File: src/rtl/screen_compositor.sv
// screen_compositor: pixel_index -> x/y for the renderers, then selects/mixes
// the renderer outputs into the RGB565 pixel, and sequences the
// game -> wipe -> flashing victory transition.
module screen_compositor #(
  parameter int unsigned WIPE_STEP    = 2,
  parameter int unsigned FLASH_PERIOD = 8,
  parameter int unsigned FLASH_COUNT  = 6
) (
  input  logic        clk,
  input  logic        rst_n,
  input  logic [12:0] pixel_index,
  input  logic        frame_begin,
  input  logic        game_won,
  input  logic        restart,
  output logic [6:0]  x,
  output logic [5:0]  y,
  input  logic [15:0] game_data,
  input  logic [15:0] victory_data,
  output logic [15:0] oled_data,
  output logic [1:0]  state,
  output logic [6:0]  wipe_row
);

  localparam int unsigned FW = (FLASH_PERIOD > 1) ? $clog2(FLASH_PERIOD) : 1;
  localparam int unsigned TW = $clog2(FLASH_COUNT + 1);

  localparam logic [1:0] GAME    = 2'd0;
  localparam logic [1:0] WIPE    = 2'd1;
  localparam logic [1:0] VICTORY = 2'd2;

  localparam logic [12:0] NPIX     = 13'd6144;
  localparam logic [12:0] WIDTH    = 13'd96;
  localparam logic [6:0]  ROWS     = 7'd64;

  logic          in_range;
  logic          invert;
  logic [FW-1:0] frame_cnt;
  logic [TW-1:0] tog_cnt;

  logic [1:0]    state_nx;
  logic [6:0]    wipe_row_nx;
  logic          invert_nx;
  logic [FW-1:0] frame_cnt_nx;
  logic [TW-1:0] tog_cnt_nx;
  logic [7:0]    wipe_sum;
  logic [15:0]   pix_c;

  // Stage 1: linear index to column/row; out-of-range indices park at (0,0)
  always_ff @(posedge clk or negedge rst_n) begin
    if (!rst_n) begin
      x        <= 7'd0;
      y        <= 6'd0;
      in_range <= 1'b0;
    end else if (pixel_index < NPIX) begin
      x        <= 7'(pixel_index % WIDTH);
      y        <= 6'(pixel_index / WIDTH);
      in_range <= 1'b1;
    end else begin
      x        <= 7'd0;
      y        <= 6'd0;
      in_range <= 1'b0;
    end
  end

  // Transition sequencer state register
  always_ff @(posedge clk or negedge rst_n) begin
    if (!rst_n) begin
      state     <= GAME;
      wipe_row  <= 7'd0;
      invert    <= 1'b0;
      frame_cnt <= '0;
      tog_cnt   <= '0;
    end else begin
      state     <= state_nx;
      wipe_row  <= wipe_row_nx;
      invert    <= invert_nx;
      frame_cnt <= frame_cnt_nx;
      tog_cnt   <= tog_cnt_nx;
    end
  end

  // Next-state: restart wins over frame_begin; otherwise advance only on frame_begin
  always_comb begin
    state_nx     = state;
    wipe_row_nx  = wipe_row;
    invert_nx    = invert;
    frame_cnt_nx = frame_cnt;
    tog_cnt_nx   = tog_cnt;
    wipe_sum     = 8'({1'b0, wipe_row}) + 8'(WIPE_STEP);
    if (restart) begin
      state_nx     = GAME;
      wipe_row_nx  = 7'd0;
      invert_nx    = 1'b0;
      frame_cnt_nx = '0;
      tog_cnt_nx   = '0;
    end else if (frame_begin) begin
      case (state)
        GAME: begin
          if (game_won) begin
            state_nx     = WIPE;
            wipe_row_nx  = 7'd0;
            invert_nx    = 1'b0;
            frame_cnt_nx = '0;
            tog_cnt_nx   = '0;
          end
        end
        WIPE: begin
          if (wipe_sum >= 8'({1'b0, ROWS})) begin
            state_nx     = VICTORY;
            wipe_row_nx  = ROWS;
            invert_nx    = 1'b0;
            frame_cnt_nx = '0;
            tog_cnt_nx   = '0;
          end else begin
            wipe_row_nx  = 7'(wipe_sum);
          end
        end
        VICTORY: begin
          if (tog_cnt < TW'(FLASH_COUNT)) begin
            if (frame_cnt == FW'(FLASH_PERIOD - 1)) begin
              frame_cnt_nx = '0;
              invert_nx    = ~invert;
              tog_cnt_nx   = tog_cnt + 1'b1;
            end else begin
              frame_cnt_nx = frame_cnt + 1'b1;
            end
          end
        end
        default: begin
          state_nx    = GAME;
          wipe_row_nx = 7'd0;
        end
      endcase
    end
  end

  // Pixel mix for the current state; renderer inputs already reflect x/y
  always_comb begin
    pix_c = 16'h0000;
    case (state)
      GAME:    pix_c = game_data;
      WIPE:    pix_c = ({1'b0, y} < wipe_row) ? victory_data : game_data;
      VICTORY: pix_c = invert ? ~victory_data : victory_data;
      default: pix_c = 16'h0000;
    endcase
  end

  // Stage 2: registered output pixel, blanked for out-of-range indices
  always_ff @(posedge clk or negedge rst_n) begin
    if (!rst_n) begin
      oled_data <= 16'h0000;
    end else begin
      oled_data <= in_range ? pix_c : 16'h0000;
    end
  end

endmodule

File: config.mk
export PLATFORM = asap7
export DESIGN_NAME = screen_compositor
export DESIGN_NICKNAME = d
export VERILOG_FILES = /design/src/rtl/screen_compositor.sv
export SDC_FILE = /design/constraint.sdc
export NUM_CORES = 1
export LEC_CHECK = 0
export BUFFER_PORTS_ARGS = -buffer_cell BUFx2_ASAP7_75t_R
export CORE_MARGIN = 0.5
export CORE_UTILIZATION = 57
export CORNER = TC
export CTS_BUF_LIST = BUFx4_ASAP7_75t_R
export DETAILED_ROUTE_END_ITERATION = 8
export GPL_ROUTABILITY_DRIVEN = 0
export PLACE_DENSITY_LB_ADDON = 0.12
export RECOVER_POWER = 100
export REMOVE_ABC_BUFFERS = 1
export SLEW_MARGIN = 5
export SYNTH_ARGS = -nofsm -noshare
export SYNTH_HDL_FRONTEND = slang
export SYNTH_SLANG_ARGS = --single-unit
File: constraint.sdc
# times in ps, capacitances in fF
create_clock -name clk -period 430 [get_ports clk]
set_input_delay 0 -clock clk [delete_from_list [all_inputs] [get_ports clk]]
set_output_delay 0 -clock clk [all_outputs]
set_load 2 [all_outputs]
File: asap7_excerpts/config.mk
# From asap7/config.mk (excerpt)
# A value set with ?= is a default, which the design's own settings replace.
export DONT_USE_CELLS          = *x1p*_ASAP7* *xp*_ASAP7*
export DONT_USE_CELLS          += SDF* ICG*
export MIN_ROUTING_LAYER       ?= M2
export MIN_CLK_ROUTING_LAYER   ?= M4
export MAX_ROUTING_LAYER       ?= M7
File: asap7_excerpts/tech.lef
# From asap7/lef/asap7_tech_1x_201209.lef (excerpt)
LAYER M2
  TYPE ROUTING ;
  DIRECTION HORIZONTAL ;
  WIDTH 0.018 ;
  PITCH 0.045 0.036 ;
END M2
LAYER M3
  TYPE ROUTING ;
  DIRECTION VERTICAL ;
  PITCH 0.036 ;
  WIDTH 0.018 ;
END M3
LAYER M4
  TYPE ROUTING ;
  DIRECTION HORIZONTAL ;
  PITCH 0.048 ;
  WIDTH 0.024 ;
END M4
LAYER M5
  TYPE ROUTING ;
  DIRECTION VERTICAL ;
  PITCH 0.048 ;
  WIDTH 0.024 ;
END M5
LAYER M6
  TYPE ROUTING ;
  DIRECTION HORIZONTAL ;
  PITCH 0.064 ;
  WIDTH 0.032 ;
END M6
LAYER M7
  TYPE ROUTING ;
  DIRECTION VERTICAL ;
  PITCH 0.064 ;
  WIDTH 0.032 ;
  TYPE ROUTING ;
  DIRECTION VERTICAL ;
END M7
# From asap7/lef/asap7sc7p5t_28_R_1x_220121a.lef (excerpt)
SITE asap7sc7p5t
  CLASS CORE ;
  SIZE 0.054 BY 0.270 ;
END asap7sc7p5t
File: asap7_excerpts/setRC.tcl
# From asap7/setRC.tcl (excerpt)
# kohm/um and fF/um, for estimates until the routed wires are extracted.
set_layer_rc -layer M2 -resistance 4.62311E-02 -capacitance 1.84542E-01
set_layer_rc -layer M3 -resistance 3.63251E-02 -capacitance 1.53955E-01
set_layer_rc -layer M4 -resistance 2.03083E-02 -capacitance 1.89434E-01
set_layer_rc -layer M5 -resistance 1.93005E-02 -capacitance 1.71593E-01
set_layer_rc -layer M6 -resistance 1.18619E-02 -capacitance 1.76146E-01
set_layer_rc -layer M7 -resistance 1.25311E-02 -capacitance 1.47030E-01
set_wire_rc -signal -resistance 3.23151E-02 -capacitance 1.73323E-01
set_wire_rc -clock -resistance 5.13971E-02 -capacitance 1.44549E-01
File: asap7_excerpts/cells.lib
/* An excerpt, not the whole library; the values are those that the flow read. It holds, for a
   selection of cell families, the type with the most instances after synthesis of run 1. It also
   covers part of the worst setup path after layout of run 1. Delay tables are given for some arcs
   of that path, cut to the rows and columns near its slews and loads. All files have the units and
   conditions of the first. Other cells, attributes and tables are omitted. */
/* asap7/lib/NLDM/asap7sc7p5t_INVBUF_RVT_TT_nldm_220122.lib.gz */
library (asap7sc7p5t_INVBUF_RVT_TT_nldm_211120) {
  delay_model : table_lookup;
  capacitive_load_unit (1,ff);
  leakage_power_unit : "1pW";
  time_unit : "1ps";
  voltage_unit : "1V";
  nom_temperature : 25;
  nom_voltage : 0.7;
  operating_conditions (PVT_0P7V_25C) {
    process : 1;
    temperature : 25;
    voltage : 0.7;
  }
  lu_table_template (delay_template_7x7_x1) {
    variable_1 : input_net_transition;
    variable_2 : total_output_net_capacitance;
  }
  cell (BUFx2_ASAP7_75t_R) {
    area : 0.0729;
    pin (Y) {
      direction : output;
      function : "A";
      timing () {
        related_pin : "A";
        timing_sense : positive_unate;
        timing_type : combinational;
        cell_rise (delay_template_7x7_x1) {
          index_1 ("10, 20, 40");
          index_2 ("1.44, 2.88");
          values ( \
            "18.9382, 22.2233", \
            "22.2077, 25.515", \
            "27.6291, 31.04" \
          );
        }
      }
    }
    pin (A) {
      direction : input;
      capacitance : 0.534279;
      rise_capacitance : 0.534279;
      fall_capacitance : 0.53423;
    }
  }
  cell (INVx1_ASAP7_75t_R) {
    area : 0.04374;
    leakage_power () {
      value : 51.1588;
    }
    pin (Y) {
      direction : output;
      function : "!A";
      timing () {
        related_pin : "A";
        timing_sense : negative_unate;
        timing_type : combinational;
        cell_rise (delay_template_7x7_x1) {
          index_1 ("20, 40, 80");
          index_2 ("2.88, 5.76");
          values ( \
            "21.1646, 32.4575", \
            "28.2361, 39.9619", \
            "38.7407, 54.3196" \
          );
        }
      }
    }
    pin (A) {
      direction : input;
      capacitance : 0.619928;
      rise_capacitance : 0.619928;
      fall_capacitance : 0.619647;
    }
  }
}
/* asap7/lib/NLDM/asap7sc7p5t_OA_RVT_TT_nldm_211120.lib.gz */
library (asap7sc7p5t_OA_RVT_TT_nldm_211120) {
  lu_table_template (delay_template_7x7_x1) {
    variable_1 : input_net_transition;
    variable_2 : total_output_net_capacitance;
  }
  cell (OA31x2_ASAP7_75t_R) {
    area : 0.2187;
    pin (Y) {
      direction : output;
      function : "(A1 * B1) + (A2 * B1) + (A3 * B1)";
      timing () {
        related_pin : "A2";
        timing_sense : positive_unate;
        timing_type : combinational;
        cell_rise (delay_template_7x7_x1) {
          index_1 ("10, 20, 40");
          index_2 ("5.76, 11.52, 23.04, 46.08");
          values ( \
            "38.0123, 50.0268, 73.1005, 118.835", \
            "41.0801, 53.0934, 76.1798, 121.915", \
            "47.238, 59.2366, 82.3456, 128.089" \
          );
        }
      }
    }
    pin (A1) {
      direction : input;
      capacitance : 0.881756;
      rise_capacitance : 0.865563;
      fall_capacitance : 0.881756;
    }
    pin (A2) {
      direction : input;
      capacitance : 0.886317;
      rise_capacitance : 0.871746;
      fall_capacitance : 0.886317;
    }
    pin (A3) {
      direction : input;
      capacitance : 1.06364;
      rise_capacitance : 1.06364;
      fall_capacitance : 1.06217;
    }
    pin (B1) {
      direction : input;
      capacitance : 0.5018;
      rise_capacitance : 0.5018;
      fall_capacitance : 0.494049;
    }
  }
  cell (OAI21x1_ASAP7_75t_R) {
    area : 0.11664;
    leakage_power () {
      value : 140.085;
    }
    pin (Y) {
      direction : output;
      function : "(!A1 * !A2) + (!B)";
    }
    pin (A1) {
      direction : input;
      capacitance : 1.1124;
      rise_capacitance : 1.1124;
      fall_capacitance : 1.09705;
    }
    pin (A2) {
      direction : input;
      capacitance : 0.952497;
      rise_capacitance : 0.952497;
      fall_capacitance : 0.952422;
    }
    pin (B) {
      direction : input;
      capacitance : 1.25069;
      rise_capacitance : 1.24855;
      fall_capacitance : 1.25069;
    }
  }
}
/* asap7/lib/NLDM/asap7sc7p5t_SEQ_RVT_TT_nldm_220123.lib */
library (asap7sc7p5t_SEQ_RVT_TT_nldm_220123) {
  lu_table_template (delay_template_7x7) {
    variable_1 : input_net_transition;
    variable_2 : total_output_net_capacitance;
  }
  cell (DFFASRHQNx1_ASAP7_75t_R) {
    area : 0.37908;
    leakage_power () {
      value : 288.555;
    }
    pin (QN) {
      direction : output;
      function : "IQN";
      timing () {
        related_pin : "CLK";
        timing_sense : non_unate;
        timing_type : rising_edge;
        cell_fall (delay_template_7x7) {
          index_1 ("10, 20, 40");
          index_2 ("0.72, 1.44, 2.88");
          values ( \
            "54.0278, 59.8579, 68.9454", \
            "57.3852, 63.2169, 72.3062", \
            "63.0432, 68.8819, 77.9739" \
          );
        }
      }
    }
    pin (CLK) {
      direction : input;
      capacitance : 0.462899;
      rise_capacitance : 0.462899;
      fall_capacitance : 0.461096;
    }
    pin (D) {
      direction : input;
      capacitance : 0.561679;
      rise_capacitance : 0.561679;
      fall_capacitance : 0.558755;
    }
    pin (RESETN) {
      direction : input;
      capacitance : 0.73979;
      rise_capacitance : 0.73979;
      fall_capacitance : 0.737324;
    }
    pin (SETN) {
      direction : input;
      capacitance : 1.07945;
      rise_capacitance : 1.07724;
      fall_capacitance : 1.07945;
    }
    ff (IQN,IQNN) {
      clear : "!SETN";
      clocked_on : "CLK";
      next_state : "!D";
      preset : "!RESETN";
    }
  }
}
/* asap7/lib/NLDM/asap7sc7p5t_SIMPLE_RVT_TT_nldm_211120.lib.gz */
library (asap7sc7p5t_SIMPLE_RVT_TT_nldm_211120) {
  lu_table_template (delay_template_7x7_x1) {
    variable_1 : input_net_transition;
    variable_2 : total_output_net_capacitance;
  }
  cell (AND3x1_ASAP7_75t_R) {
    area : 0.08748;
    pin (Y) {
      direction : output;
      function : "(A * B * C)";
      timing () {
        related_pin : "A";
        timing_sense : positive_unate;
        timing_type : combinational;
        cell_rise (delay_template_7x7_x1) {
          index_1 ("20, 40");
          index_2 ("0.72, 1.44, 2.88");
          values ( \
            "26.0651, 29.7847, 36.242", \
            "30.938, 34.7693, 41.3084" \
          );
        }
      }
    }
    pin (A) {
      direction : input;
      capacitance : 0.589755;
      rise_capacitance : 0.589102;
      fall_capacitance : 0.589755;
    }
    pin (B) {
      direction : input;
      capacitance : 0.553015;
      rise_capacitance : 0.553015;
      fall_capacitance : 0.541101;
    }
    pin (C) {
      direction : input;
      capacitance : 0.55229;
      rise_capacitance : 0.55229;
      fall_capacitance : 0.539277;
    }
  }
  cell (NAND2x1_ASAP7_75t_R) {
    area : 0.08748;
    leakage_power () {
      value : 91.2355;
    }
    pin (Y) {
      direction : output;
      function : "(!A) + (!B)";
    }
    pin (A) {
      direction : input;
      capacitance : 0.990183;
      rise_capacitance : 0.990183;
      fall_capacitance : 0.953971;
    }
    pin (B) {
      direction : input;
      capacitance : 0.990331;
      rise_capacitance : 0.988843;
      fall_capacitance : 0.990331;
    }
  }
  cell (NOR3x2_ASAP7_75t_R) {
    area : 0.2916;
    pin (Y) {
      direction : output;
      function : "(!A * !B * !C)";
      timing () {
        related_pin : "C";
        timing_sense : negative_unate;
        timing_type : combinational;
        cell_fall (delay_template_7x7_x1) {
          index_1 ("40, 80");
          index_2 ("5.76, 11.52, 23.04");
          values ( \
            "31.8341, 41.7096, 60.5211", \
            "42.9806, 55.1298, 74.9443" \
          );
        }
      }
    }
    pin (A) {
      direction : input;
      capacitance : 2.66285;
      rise_capacitance : 2.66285;
      fall_capacitance : 2.65501;
    }
    pin (B) {
      direction : input;
      capacitance : 2.60414;
      rise_capacitance : 2.50222;
      fall_capacitance : 2.60414;
    }
    pin (C) {
      direction : input;
      capacitance : 2.40228;
      rise_capacitance : 2.28919;
      fall_capacitance : 2.40228;
    }
  }
}
After elaboration in Yosys (flattened, before gate mapping)
Cells that the tools add are included.
{"block": "totals", "output_inout_bits": 38, "elab_cells": 71, "in_bits": 50, "reg_bits": 46}
{"block": "op_classes", "order_cmp": 4, "n_addsub": 3, "div": 2, "bitwise_logic": 2, "reduce_logical": 7, "n_eq_ne": 8, "mux": 36}
{"operator": "$mux W16", "count": 3}
{"operator": "$pmux W16 S3", "count": 1}
{"operator": "$mux W7", "count": 5}
{"operator": "$mux W3", "count": 10}
{"operator": "$pmux W7 S3", "count": 1}
{"operator": "$pmux W3 S3", "count": 2}
{"operator": "$not A16 Y16", "count": 1}
{"operator": "$div A13 B7 Y13 const B", "count": 1}
{"operator": "$lt A13 B13 Y1 const B", "count": 1}
{"operator": "$mod A13 B7 Y13 const B", "count": 1}
{"operator": "$ne A3 B3 Y1 const B", "count": 4}
{"operator": "$add A7 B2 Y8 const B", "count": 1}
{"operator": "$ge A8 B7 Y1 const B", "count": 1}
{"operator": "$mux W2", "count": 4}
{"operator": "$lt A6 B7 Y1", "count": 1}
{"operator": "$mux W1", "count": 7}
{"operator": "$add A3 B1 Y3 const B", "count": 2}
{"operator": "$mux W6", "count": 1}
{"operator": "$pmux W2 S3", "count": 1}
{"operator": "$reduce_and A6 Y1", "count": 1}
{"operator": "$reduce_and A5 Y1", "count": 1}
{"operator": "$reduce_and A4 Y1", "count": 1}
{"operator": "$reduce_bool A4 Y1", "count": 1}
{"operator": "$eq A3 B3 Y1 const B", "count": 1}
{"operator": "other kinds (9)", "count": 9}

Longest topological paths before layout
Gate-level depths: netlist of run 1.
{"block": "depth", "word_depth": 6, "ltp_mapped": 9, "mapped_depth_nobuf": 7}

Worst setup path after synthesis of run 1
OpenSTA, ideal clock, no wires.
{"block": "synth_timing", "path_type": "reg-to-reg", "startpoint": "register wipe_row[3]", "endpoint": "register tog_cnt[1]", "setup_slack_ps": 108.9, "setup_time_ps": 18.8, "arrival_ps": 302.3, "path_stages_with_launch": 8, "n_path_buf": 0, "cell_sequence": "DFFASRHQNx1 OR5x1 AND5x2 AOI211x1 NAND2x1 OAI21x1 AND4x1 AO21x2"}
{"block": "synth_between", "elab_chain_len": 4}
{"element": "from (decl)", "line_no": "21", "text": "output logic [6:0] wipe_row"}
{"element": "from (signal assigned)", "line_no": "75", "text": "wipe_row <= wipe_row_nx;"}
{"element": "$add A7 B2 Y8", "line_no": "89", "text": "wipe_sum = 8'({1'b0, wipe_row}) + 8'(WIPE_STEP);"}
{"element": "$ge A8 B7 Y1", "line_no": "108", "text": "if (wipe_sum >= 8'({1'b0, ROWS})) begin"}
{"element": "$ne A3 B3 Y1 (no line)"}
{"element": "$reduce_and A6 Y1 (no line)"}
{"element": "to (signal assigned)", "line_no": "78", "text": "tog_cnt <= tog_cnt_nx;"}
{"element": "to (decl)", "line_no": "38", "text": "logic [TW-1:0] tog_cnt;"}
Every way passes these cells.
A chain may end at the register's enable or synchronous reset.

Worst setup path after layout of run 1
{"block": "layout_timing", "startpoint": "register wipe_row[1]", "endpoint": "register oled_data[6]"}
{"block": "layout_between", "elab_chain_len": 4}
{"element": "$lt A6 B7 Y1", "line_no": "142", "text": "WIPE: pix_c = ({1'b0, y} < wipe_row) ? victory_data : game_data;"}
{"element": "$mux W16", "line_no": "142"}
{"element": "$pmux W16 S3", "line_no": "140", "text": "case (state)"}
{"element": "$mux W16", "line_no": "153", "text": "oled_data <= in_range ? pix_c : 16'h0000;"}
{"element": "to (signal assigned)", "line_no": "153"}
{"element": "to (decl)", "line_no": "19", "text": "output logic [15:0] oled_data,"}
Every way passes these cells.

Cells and area after synthesis of run 1, for the excerpt's cell types
{"lib_cell": "INVx1", "count": 46, "total_area_um2": 2.012}
{"lib_cell": "DFFASRHQNx1", "count": 45, "total_area_um2": 17.059}
{"lib_cell": "NAND2x1", "count": 28, "total_area_um2": 2.449}
{"lib_cell": "OAI21x1", "count": 27, "total_area_um2": 3.149}
{"lib_cell": "BUFx2", "count": 16, "total_area_um2": 1.166}
{"lib_cell": "AND3x1", "count": 8, "total_area_um2": 0.700}
{"lib_cell": "NOR3x2", "count": 1, "total_area_um2": 0.292}
{"lib_cell": "OA31x2", "count": 1, "total_area_um2": 0.219}
{"lib_cell": "other types (36)", "count": 204, "total_area_um2": 23.226}
{"lib_cell": "all cells", "count": 376, "total_area_um2": 50.272}

Slew, load and delay along the final worst setup path of run 1
Loads are pin plus wire capacitance. Wire resistance can move a delay away from a plain table lookup.
{"block": "layout_path_start", "path_type": "reg-to-reg", "launch_clk_at_ps": 57.0}
{"lib_cell": "DFFASRHQNx1", "pins": "CLK to QN", "edges": "rise to fall", "wire_delay_in_ps": 0.0, "input_slew_ps": 26.7, "load_fF": 2.83, "arc_delay_ps": 73.6, "out_arrival_ps": 130.6}
{"lib_cell": "INVx1", "pins": "A to Y", "edges": "fall to rise", "wire_delay_in_ps": 0.5, "input_slew_ps": 38.3, "load_fF": 3.30, "arc_delay_ps": 29.2, "out_arrival_ps": 160.3}
{"lib_cell": "AND3x1", "pins": "A to Y", "edges": "rise to rise", "wire_delay_in_ps": 0.4, "input_slew_ps": 37.2, "load_fF": 0.54, "arc_delay_ps": 29.3, "out_arrival_ps": 190.0}
{"lib_cell": "OA211x2", "pins": "A2 to Y", "edges": "rise to rise", "wire_delay_in_ps": 0.0, "input_slew_ps": 11.7, "load_fF": 1.85, "arc_delay_ps": 28.6, "out_arrival_ps": 218.5}
{"lib_cell": "OA31x2", "pins": "A2 to Y", "edges": "rise to rise", "wire_delay_in_ps": 0.2, "input_slew_ps": 16.2, "load_fF": 15.45, "arc_delay_ps": 58.5, "out_arrival_ps": 277.2}
{"lib_cell": "NOR3x2", "pins": "C to Y", "edges": "rise to fall", "wire_delay_in_ps": 1.5, "input_slew_ps": 77.8, "load_fF": 18.76, "arc_delay_ps": 64.0, "out_arrival_ps": 342.8}
{"lib_cell": "OAI21x1", "pins": "A2 to Y", "edges": "fall to rise", "wire_delay_in_ps": 7.9, "input_slew_ps": 110.0, "load_fF": 0.86, "arc_delay_ps": 26.6, "out_arrival_ps": 377.2}
{"lib_cell": "BUFx2", "pins": "A to Y", "edges": "rise to rise", "wire_delay_in_ps": 0.1, "input_slew_ps": 30.2, "load_fF": 1.42, "arc_delay_ps": 24.9, "out_arrival_ps": 402.1}
{"lib_cell": "OAI22x1", "pins": "A2 to Y", "edges": "rise to fall", "wire_delay_in_ps": 0.1, "input_slew_ps": 11.1, "load_fF": 0.56, "arc_delay_ps": 10.3, "out_arrival_ps": 412.6}
{"lib_cell": "BUFx2", "pins": "A to Y", "edges": "fall to fall", "wire_delay_in_ps": 0.0, "input_slew_ps": 38.1, "load_fF": 0.68, "arc_delay_ps": 28.0, "out_arrival_ps": 440.6}
{"block": "layout_capture", "arrival_ps": 440.6, "required_time_ps": 483.7, "setup_slack_ps": 43.1}

==> results of run 1 <==
-- sequential cells by signal (all words and copies together) (netlist names) --
name and flops:
frame_cnt 3, in_range 1, invert 1, oled_data 16, state 2, tog_cnt 3
wipe_row 6, x 7, y 6
-- where the power goes --
part / switching (W) / internal, W / total [W]
clock network: 0.0000397 / 0.0000230 / 0.0000626
logic: 0.0000663 / 0.0000660 / 0.000132
registers: 0.00000614 / 0.000103 / 0.000109
-- metrics by stage --
step | hold WS, ps | worst slack, ps
4_1_cts | -4.30 | 54.7
6_report | 1.90 | 43.1
5_1_grt | 4.14 | 31.0
3_3_place_gp | 23.5 | 98.3
2_1_floorplan | -21.2 | 29.5
3_5_place_dp | 23.7 | 94.4
-- routing by layer --
metal	part of all wire [%]	track usage, %
M7	0	0
M3	55	28.7
M2	33	26.9
M4	9.0	2.35
M5	3.2	2.78
M6	0	0
-- Yosys cell counts, drive strengths merged, types with 14 or more instances --
library cell   n  area [um2]
INV           54        2.55
DFFASRHQN     45        17.1
BUF           28        2.48
NAND2         28        2.45
OAI21         27        3.15
OA21          22        2.25
OR4           20        2.04
XOR2          19        3.05
AO21          18        1.60
OAI22         18        2.62
OR3           15        1.33
AND2          14        1.22
-- worst max-delay path, delay by kind of cell (launching register included) --
family,cells,cell delay [ps]
AO/OA/AOI/OAI,4,124
AND/OR/NAND/NOR,2,93
buffers and inverters,3,82
flip-flops,1,74
-- path summary, 6_finish.rpt --
check                                     endpoint  cells after the start
min in group asynchronous   oled_data[0]$_DFF_PN0_                      5
max in group asynchronous   oled_data[2]$_DFF_PN0_                      5
min                           state[1]$_DFFE_PN0P_                      5
min reg2reg                wipe_row[5]$_DFFE_PN0P_                      1
max                         oled_data[6]$_DFF_PN0_                      9
max reg2reg                 oled_data[6]$_DFF_PN0_                      9
-- cell type report --
type / instances / area share, %
multi-input combinational: 247 / 41.7
tie: 46 / 3.01
inverter: 54 / 3.71
timing repair buffer: 203 / 22.1
clock inverter: 2 / 0.218
sequential: 45 / 25.5
clock buffer: 5 / 0.763
tap: 68 / 2.96
-- cell families after synthesis --
| family | Yosys count | share of synthesized area (%) |
|---|---|---|
| other cells | 2 | 0.174 |
| xor+xnor | 23 | 7.37 |
| compound gates | 112 | 26.9 |
| buf+inv | 82 | 10.0 |
| simple gates | 110 | 21.1 |
| flops | 45 | 33.9 |
| fa+ha+maj | 2 | 0.522 |
-- repair_timing --
item                                   4_1_cts  5_1_grt
gates resized for setup                      0        0
endpoints found under the hold margin       79        4
hold buffers                               112        4
==> reports/qor.csv, run 1 <==
stage,metric,value,unit
power,total_power,0.000304,W
floorplan,ios,88,
synth,yosysWarnings,1,
finish,fillers,450,
hold_path,holdCritPathClass,input port to flop,
clock_tree,cts_setup_buffers,0,
synth,synthArstFlopShare,100,%
detailed_routing,wl_m4,98,um
synth,yosysSeqAreaShare,33.9,%
timing,tns,0,ps
synth,synth-seq-cells,45,
finish,syn_to_final_growth,33.1,%
power,power_density,4550,nW/um2
critical_path,reg2reg_slack,43,ps
timing,rsz0062_at_grt,no,
timing,drv_slew,0,
finish,final_cell_mix,"BUFx2, INVx1, DFFASRHQNx1, TIEHIx1, NAND2x1",
global_route,grt_pass1_wl,1840,um
synth,postSynthAreaPerCell,0.134,um2
clock_tree,clockRootBuffer,BUFx4,
power,ir_drop,2230,uV
critical_path,reg2reg_from,wipe_row[1]$_DFFE_PN0P_,
run,maxCapViolations,0,
critical_path,path_cells,INVx1 > AND3x1 > OA211x2 > OA31x2 > NOR3x2 > OAI21x1 > BUFx2 > OAI22x1 > BUFx2,
critical_path,path_common_cell,BUFx2,
timing,fin_crit,387,ps
detailed_routing,drt_iter0_markers,72,
global_route,grt_pass1_vias,4279,
status,status,completed,
detailed_routing,m3_length,597,um
placed_design,place_inst,547,
critical_path,required,484,ps
critical_path,crit_type,flop to flop,
detailed_routing,antenna_left,0,
synth,syn-instance-count,376,
global_route,grt_max_degree,35,
finish,antenna_cells,0,
clock_tree,path_clk_slew,27,ps
placed_design,dpl_cell_area,58.1,um2
floorplan,core_area,85.8,um2
global_route,overflow,0,
synth,synth_area,50.3,um2
placed_design,hpwl,701,um
finish,register_area,17.1,um2
critical_path,cpMaxStageDelayCell,DFFASRHQNx1,
detailed_routing,wl_m2,354,um
finish,finish.instance_area,66.9,um2
placed_design,portBuffers,86,
finish,nNetsFinal,652,
critical_path,cp-startpoint,wipe_row[1]$_DFFE_PN0P_,
timing,worst_slew_pin_slew,199,ps
global_route,track_usage,12.6,%
finish,multiInputGateArea,27.9,um2
detailed_routing,drc_errors,0,
floorplan,die_width,10.4,um
clock_tree,tritoncts,built,
clock_tree,cts_buffer_depth,2,
timing,setup_viol,0,
finish,mostFrequentLayoutCell,BUFx2,
hold_path,hp-start,frame_begin,
floorplan,die_h,10.4,um
clock_tree,clkSinkCount,45,
timing,max_slew_margin,38.0,%
critical_path,cp_max_fo,17,
clock_tree,cts_made_buffers,5,
finish,instances_no_fill,670,
critical_path,worstPathArrival,441,ps
detailed_routing,wl_per_cell,1.62,um
floorplan,start_util,58.6,%
detailed_routing,via_per_inst,6.44,
floorplan,rows,34,
power,leakagePower,46.8,nW
critical_path,slowest_delay,74,ps
detailed_routing,vias,4313,
synth,ys.flop_type,DFFASRHQNx1,
finish,drive_above_1_share,49.0,%
detailed_routing,first_pass_iters,4,
critical_path,worstSetupStartpointType,flop,
finish,final_util,78.0,%
timing,final_hold_viol_count,0,
floorplan,dieArea,108,um2
detailed_routing,wl,1090,um
clock_tree,clk_latency,57,ps
timing,fin_skew,4.19,ps
synth,synth_cell_types,44,
timing,period_share,90.0,%
clock_tree,cts_max_level,2,
critical_path,critPathCaptureType,flop,
timing,max_freq,2580,MHz
No activity file was read; power rests on OpenSTA's default activity.
==> run 2: changes to the inputs <==
--- a/config.mk
+++ b/config.mk
@@ -5,9 +5,10 @@
 export SDC_FILE = /design/constraint.sdc
 export NUM_CORES = 1
 export LEC_CHECK = 0
+export ABC_AREA = 1
 export BUFFER_PORTS_ARGS = -buffer_cell BUFx2_ASAP7_75t_R
 export CORE_MARGIN = 0.5
-export CORE_UTILIZATION = 57
+export CORE_UTILIZATION = 51
 export CORNER = TC
 export CTS_BUF_LIST = BUFx4_ASAP7_75t_R
 export DETAILED_ROUTE_END_ITERATION = 8
==> constraint.sdc (replaced) <==
# times in ps, capacitances in fF
create_clock -name clk -period 350 [get_ports clk]
set_input_delay 0 -clock clk [delete_from_list [all_inputs] [get_ports clk]]
set_output_delay 0 -clock clk [all_outputs]
set_load 2 [all_outputs]
==> reports/qor.csv, run 2 <==
stage,metric,value,unit,change
finish,fillers,522,,was 450
timing,fin_skew,4.36,ps,was 4.19 ps
synth,yosys.area_share.simple,25.4,%,was 21.1%
synth,synth_area,46.1,um2,was 50.3 um2
clock_tree,clockRootBuffer,BUFx4,,unchanged
synth,synth-seq-cells,45,,unchanged
finish,nNetsFinal,640,,was 652
global_route,grt_use_m4,2.21,%,was 2.35%
detailed_routing,drt_iter0_markers,43,,was 72
floorplan,ios,88,,unchanged
placed_design,dpl_cell_area,55.6,um2,was 58.1 um2
synth,synthArstFlopShare,100,%,unchanged
synth,synth_xor_area_share,5.57,%,was 7.37%
power,total_power,0.000757,W,was 0.000304 W
critical_path,crit_type,flop to flop,,unchanged
global_route,track_usage,10.7,%,was 12.6%
synth,synth.most_common_cell,INVx1,,unchanged
power,ir_drop,4750,uV,was 2230 uV
critical_path,worstPathArrival,367,ps,was 441 ps
critical_path,cpMaxStageDelayCell,DFFASRHQNx1,,unchanged
critical_path,required,384,ps,was 484 ps
detailed_routing,vias,3745,,was 4313
critical_path,path_delay_family,compound AO/OA/AOI/OAI gates,,unchanged
detailed_routing,antenna_left,0,,unchanged
timing,layout_setup_ws,17.0,ps,was 43.1 ps
critical_path,critPathBufInv,2,,was 3
finish,final_util,70.8,%,was 78.0%
power,leakagePower,43.7,nW,was 46.8 nW
detailed_routing,via_per_inst,5.68,,was 6.44
timing,max_freq,3000,MHz,was 2580 MHz
critical_path,worstSetupStartpointType,flop,,unchanged
detailed_routing,wl,906,um,was 1090 um
timing,max_slew_margin,33.7,%,was 38.0%
floorplan,dieArea,110,um2,was 108 um2
synth,ys.flop_type,DFFASRHQNx1,,unchanged
synth,synth-compound-area-share,21.4,%,was 26.9%
synth,synth_comb_area_leader,simple AND/OR/NAND/NOR gates,,was compound AO/OA/AOI/OAI gates
global_route,busiest_layer,M3,,unchanged
floorplan,rows,35,,was 34
critical_path,reg2reg_from,wipe_row[2]$_DFFE_PN0P_,,was wipe_row[1]$_DFFE_PN0P_
critical_path,cp-startpoint,wipe_row[2]$_DFFE_PN0P_,,was wipe_row[1]$_DFFE_PN0P_
hold_path,hp-start,pixel_index[7],,was frame_begin
finish,final_cell_mix,"BUFx2, INVx1, DFFASRHQNx1, TIEHIx1, NOR2x1",,"was BUFx2, INVx1, DFFASRHQNx1, TIEHIx1, NAND2x1"
finish,antenna_cells,0,,unchanged
clock_tree,clk_latency,57,ps,about the same
clock_tree,clkSinkCount,45,,unchanged
placed_design,portBuffers,86,,unchanged
synth,yosys.area.top_type,DFFASRHQNx1,,unchanged
timing,worst_slew_pin_slew,212,ps,was 199 ps
critical_path,path_cells,INVx1 > AOI22x1 > AO21x1 > AO22x1 > NAND2x1 > AO21x1 > BUFx6f > AND2x2 > OR3x1 > AOI21x1,,was INVx1 > AND3x1 > OA211x2 > OA31x2 > NOR3x2 > OAI21x1 > BUFx2 > OAI22x1 > BUFx2
finish,mostFrequentLayoutCell,BUFx2,,unchanged
floorplan,core_area,89.3,um2,was 85.8 um2
timing,fin_crit,333,ps,was 387 ps
synth,synth_area_leaders,"DFFASRHQNx1, AOI21x1, INVx1",,"was DFFASRHQNx1, OAI21x1, XOR2x2"
placed_design,hpwl,633,um,was 701 um
global_route,grt_pass1_vias,3825,,was 4279
clock_tree,tritoncts,built,,unchanged
finish,top_regs,"oled_data x16, x x7",,unchanged
timing,rsz0062_at_grt,no,,unchanged
timing,drv_slew,0,,unchanged
global_route,grt_pass1_wl,1550,um,was 1840 um
placed_design,dp_worst_setup_slack,17.5,ps,was 94.4 ps
critical_path,path_common_cell,AO21x1,,was BUFx2
hold_path,holdCritPathClass,input port to flop,,unchanged
finish,regMostFlops,oled_data,,unchanged
finish,syn_to_final_growth,37.2,%,was 33.1%
global_route,m3_usage,25.0,%,was 28.7%
status,status,completed,,unchanged
floorplan,start_util,51.6,%,was 58.6%
floorplan,die_h,10.5,um,was 10.4 um
synth,synth_common_cells,"INVx1, DFFASRHQNx1, AOI21x1, NOR2x1, AND2x2",,"was INVx1, DFFASRHQNx1, NAND2x1, OAI21x1, OA21x2"
clock_tree,cts_made_buffers,5,,unchanged
clock_tree,path_clk_slew,23,ps,was 27 ps
timing,holdWs,1.75,ps,was 1.90 ps
critical_path,cp_max_fo,32,,was 17
detailed_routing,wl_per_cell,1.37,um,was 1.62 um
run,maxCapViolations,0,,unchanged
detailed_routing,drc_errors,0,,unchanged
synth,yosysWarnings,1,,unchanged
critical_path,critPathCaptureType,flop,,unchanged
synth,synth_cell_types,27,,was 44
synth,postSynthAreaPerCell,0.127,um2,was 0.134 um2
finish,drive_above_1_share,45.8,%,was 49.0%
synth,yosys.area_share.adder,0,%,was 0.522%
synth,yosysSeqAreaShare,37.0,%,was 33.9%
clock_tree,cts_buffer_depth,2,,unchanged
finish,finish.instance_area,63.2,um2,was 66.9 um2
critical_path,slowest_delay,79,ps,was 74 ps
clock_tree,cts_max_level,2,,unchanged
synth,synth_top_area_share,37.0,%,was 33.9%
finish,largest_reg_flops,16,,unchanged
timing,setup_viol,0,,unchanged
synth,syn-instance-count,364,,was 376
power,power_density,12000,nW/um2,was 4550 nW/um2
timing,final_hold_viol_count,0,,unchanged
global_route,gr-usage-m2,21.3,%,was 26.9%
floorplan,die_width,10.5,um,was 10.4 um
global_route,grt_max_degree,38,,was 35
timing,period_share,95.1,%,was 90.0%
global_route,overflow,0,,unchanged
detailed_routing,first_pass_iters,3,,was 4
[run 2: cell count changes in the layout (fill, tap and decap cells not counted), moves of 18 or more]
cell	before	now
OAI22x1	18	0
BUFx2	203	185
INVx1	49	76
OR4x1	20	0
XOR2x2	19	0
NOR2x1	8	32
AOI21x1	7	31
[run 2: power by group]
part / switching (W) / internal [W] / leakage, nW / total (W)
Sequential: 0.0000306 / 0.000194 / 7.35 / 0.000225
Clock: 0.0000459 / 0.0000269 / 0.648 / 0.0000728
Combinational: 0.000244 / 0.000215 / 35.7 / 0.000460
Total: 0.000321 / 0.000436 / 43.7 / 0.000757
[run 2: cells by family (layout without fill, tap and decap cells)]
group,count (synthesis),count (layout)
other,2,46
XOR/XNOR,16,16
flip-flops,45,45
buffers and inverters,97,278
AO/OA/AOI/OAI,84,84
AND/OR/NAND/NOR,120,120
[run 2: final timing paths]
| check | endpoint | slack [ps] | cells after the start |
|---|---|---|---|
| hold reg to reg | frame_cnt[1]$_DFFE_PN0P_ | 60 | 1 |
| max in group asynchronous | tog_cnt[2]$_DFFE_PN0P_ | 280 | 5 |
| min in group asynchronous | y[3]$_DFF_PN0_ | 4 | 5 |
| hold / removal | y[1]$_DFF_PN0_ | 2 | 4 |
| setup reg to reg | oled_data[4]$_DFF_PN0_ | 17 | 10 |
| setup / recovery | oled_data[4]$_DFF_PN0_ | 17 | 10 |
[run 2: final cells by class]
type                       instances  area, um2  share of cell area, %
inverter                          83       3.78                   5.97
tap                               70       2.04                   3.23
multi-input combinational        220       23.9                   37.8
tie                               46       2.01                   3.18
timing repair buffer             189       13.9                   22.0
sequential                        45       17.1                   27.0
clock inverter                     1     0.0583                 0.0922
clock buffer                       5      0.510                  0.807
[run 2: through the flow]
step                      instances  TNS [ps]
after floorplan                 394      -785
after global placement          553         0
after detailed placement        553         0
after CTS                       658         0
after global routing            659         0
final                           659         0
[run 2: timing repair]
action                                  in CTS  in global routing
endpoints found under the hold margin       75                  0
hold buffers                                99                  0
setup buffers                                0                  1
gates resized for setup                      0                  0
endpoints found under the setup margin       0                  1
[run 2: worst min-delay path: cells and delay by family]
family | cells | cell delay, ps
buf+inv | 1 | 19
compound gates | 2 | 42
simple gates | 1 | 13
[run 2: per-layer routing]
layer / vias up / wire length (um)
M7: - / 0
M4: 58 / 56
M3: 185 / 503
M2: 1971 / 313
M5: 0 / 32
M6: 0 / 0
M1: 1531 / -
==> run 3: changes to the inputs <==
--- a/config.mk
+++ b/config.mk
@@ -11,9 +11,10 @@
 export CORE_UTILIZATION = 51
 export CORNER = TC
 export CTS_BUF_LIST = BUFx4_ASAP7_75t_R
+export CTS_CLUSTER_DIAMETER = 10
 export DETAILED_ROUTE_END_ITERATION = 8
 export GPL_ROUTABILITY_DRIVEN = 0
-export PLACE_DENSITY_LB_ADDON = 0.12
+export PLACE_DENSITY = 0.8
 export RECOVER_POWER = 100
 export REMOVE_ABC_BUFFERS = 1
 export SLEW_MARGIN = 5
==> reports/qor.csv, run 3 (synthesized netlist as in run 2, its figures left out) <==
stage,metric,value,unit,change
status,status,completed,,unchanged
clock_tree,cts_max_level,2,,unchanged
floorplan,core_area,89.3,um2,unchanged
critical_path,cp-endpoint,oled_data[10]$_DFF_PN0_,,was oled_data[4]$_DFF_PN0_
timing,fin_crit,338,ps,was 333 ps
detailed_routing,wl_m2,286,um,was 313 um
placed_design,dpl_cell_area,55.6,um2,unchanged
finish,regMostFlops,oled_data,,unchanged
critical_path,crit_type,flop to flop,,unchanged
critical_path,reg2reg_from,wipe_row[1]$_DFFE_PN0P_,,was wipe_row[2]$_DFFE_PN0P_
critical_path,worstPathArrival,381,ps,was 367 ps
timing,period_share,96.4,%,was 95.1%
detailed_routing,wl,915,um,was 906 um
finish,mostFrequentLayoutCell,BUFx2,,unchanged
finish,top_regs,"oled_data x16, x x7",,unchanged
finish,fillers,463,,was 522
detailed_routing,vias,3850,,was 3745
critical_path,critPathCaptureType,flop,,unchanged
timing,final_hold_viol_count,0,,unchanged
global_route,overflow,0,,unchanged
finish,nNetsFinal,639,,was 640
placed_design,portBuffers,86,,unchanged
critical_path,required,393,ps,was 384 ps
detailed_routing,first_pass_iters,4,,was 3
clock_tree,tritoncts,built,,unchanged
floorplan,start_util,51.6,%,unchanged
power,ir_drop,5290,uV,was 4750 uV
critical_path,cp_max_fo,32,,unchanged
placed_design,hpwl,630,um,was 633 um
detailed_routing,wl_m4,67,um,was 56 um
clock_tree,cts_made_buffers,5,,unchanged
timing,drv_slew,0,,unchanged
clock_tree,clk_latency,58,ps,was 57 ps
power,power_density,12200,nW/um2,was 12000 nW/um2
detailed_routing,antenna_left,0,,unchanged
critical_path,reg2reg_depth,12,,was 10
detailed_routing,dr.max_layer_used,M5,,unchanged
critical_path,reg2reg_slack,12,ps,was 17 ps
finish,final_cell_mix,"BUFx2, INVx1, DFFASRHQNx1, TIEHIx1, NOR2x1",,unchanged
finish,largest_reg_flops,16,,unchanged
detailed_routing,via_per_inst,5.83,,was 5.68
timing,tns,0,ps,unchanged
clock_tree,clockRootBuffer,BUFx4,,unchanged
power,leakagePower,44.2,nW,was 43.7 nW
timing,worst_slew_pin_slew,206,ps,was 212 ps
global_route,grt_max_degree,46,,was 38
timing,max_freq,2960,MHz,was 3000 MHz
global_route,grt_pass1_vias,3824,,was 3825
finish,syn_to_final_growth,37.8,%,was 37.2%
finish,antenna_cells,0,,unchanged
critical_path,path_cells,INVx1 > NAND2x1 > AO21x1 > AO21x1 > AO22x1 > NAND2x1 > AO21x1 > BUFx10 > NOR2x1 > OR3x1 > AOI21x1 > BUFx2,,was INVx1 > AOI22x1 > AO21x1 > AO22x1 > NAND2x1 > AO21x1 > BUFx6f > AND2x2 > OR3x1 > AOI21x1
timing,max_slew_margin,35.5,%,was 33.7%
clock_tree,clkSinkCount,45,,unchanged
finish,final_util,71.1,%,was 70.8%
hold_path,min_path_cells,4,,unchanged
critical_path,cp-startpoint,wipe_row[1]$_DFFE_PN0P_,,was wipe_row[2]$_DFFE_PN0P_
critical_path,r2r-end,oled_data[10]$_DFF_PN0_,,was oled_data[4]$_DFF_PN0_
floorplan,dieArea,110,um2,unchanged
finish,drive_above_1_share,46.3,%,was 45.8%
floorplan,ios,88,,unchanged
detailed_routing,m3_length,524,um,was 503 um
global_route,track_usage,10.7,%,about the same
detailed_routing,wl_per_cell,1.39,um,was 1.37 um
timing,setup_viol,0,,unchanged
timing,fin_skew,4.57,ps,was 4.36 ps
detailed_routing,drt_iter0_markers,41,,was 43
critical_path,cpMaxStageDelayCell,DFFASRHQNx1,,unchanged
timing,holdWs,2.68,ps,was 1.75 ps
finish,finish.instance_area,63.5,um2,was 63.2 um2
critical_path,path_common_cell,AO21x1,,unchanged
floorplan,die_width,10.5,um,unchanged
floorplan,die_h,10.5,um,unchanged
timing,rsz0062_at_grt,no,,unchanged
clock_tree,path_clk_slew,25,ps,was 23 ps
critical_path,slowest_delay,65,ps,was 79 ps
run,maxCapViolations,0,,unchanged
critical_path,worstSetupStartpointType,flop,,unchanged
detailed_routing,drc_errors,0,,unchanged
hold_path,holdCritPathClass,input port to flop,,unchanged
floorplan,rows,35,,unchanged
global_route,grt_pass1_wl,1550,um,about the same
clock_tree,cts_buffer_depth,2,,unchanged
## run 3: changes by cell type in the layout (fill, tap and decap cells not counted), sizes merged
cell / change
BUF: -1
INV: +2
## run 3: final cells by class
type / instances / area (um2) / share of cell area (%)
inverter: 83 / 3.79 / 5.97
timing repair buffer: 188 / 13.9 / 21.9
tap: 70 / 2.04 / 3.21
clock inverter: 3 / 0.204 / 0.321
multi-input combinational: 220 / 24.0 / 37.8
tie: 46 / 2.01 / 3.17
clock buffer: 5 / 0.510 / 0.803
sequential: 45 / 17.1 / 26.9
## run 3: per-stage QoR
step / setup WS [ps] / cells / total power, W
6_report: 12.5 / 660 / 0.000772
5_1_grt: 1.85 / 660 / 0.000801
4_1_cts: 1.64 / 658 / 0.000764
3_5_place_dp: 23.5 / 553 / 0.000641
3_3_place_gp: 27.1 / 553 / 0.000634
2_1_floorplan: -49.1 / 394 / 0.000544
## run 3: how the worst min path moves through the flow
stage | from | endpoint | slack, ps
floorplan | rst_n | frame_cnt[0]$_DFFE_PN0P_ | -21
global placement | pixel_index[3] | x[3]$_DFF_PN0_ | 24
detailed placement | pixel_index[3] | x[3]$_DFF_PN0_ | 24
CTS | pixel_index[9] | y[4]$_DFF_PN0_ | 3
global route | pixel_index[9] | y[4]$_DFF_PN0_ | 2
finish | pixel_index[9] | y[4]$_DFF_PN0_ | 3
## run 3: report_power, final
group          internal, W  leakage (nW)  switching (W)
clock network    0.0000291         0.801      0.0000513
registers         0.000194          7.35      0.0000283
logic             0.000220          36.0       0.000250
## run 3: routing by layer
layer | GRT usage (%) | vias up
M3 | 25.6 | 214
M7 | 0 | -
M2 | 20.2 | 2037
M5 | 3.24 | 0
M6 | 0 | 0
M4 | 2.50 | 68
M1 | - | 1531
## run 3: worst max-delay path, delay by kind of cell (launching register included)
kind	cells	cell delay, ps
flops	1	65
simple gates	4	69
buf+inv	3	81
compound gates	5	103
## run 3: what timing repair did
item                       CTS  global route
gates resized for setup      0             2
hold endpoints to repair    75             0
hold buffers                97             0
setup buffers                0             2
setup endpoints to repair    0             1
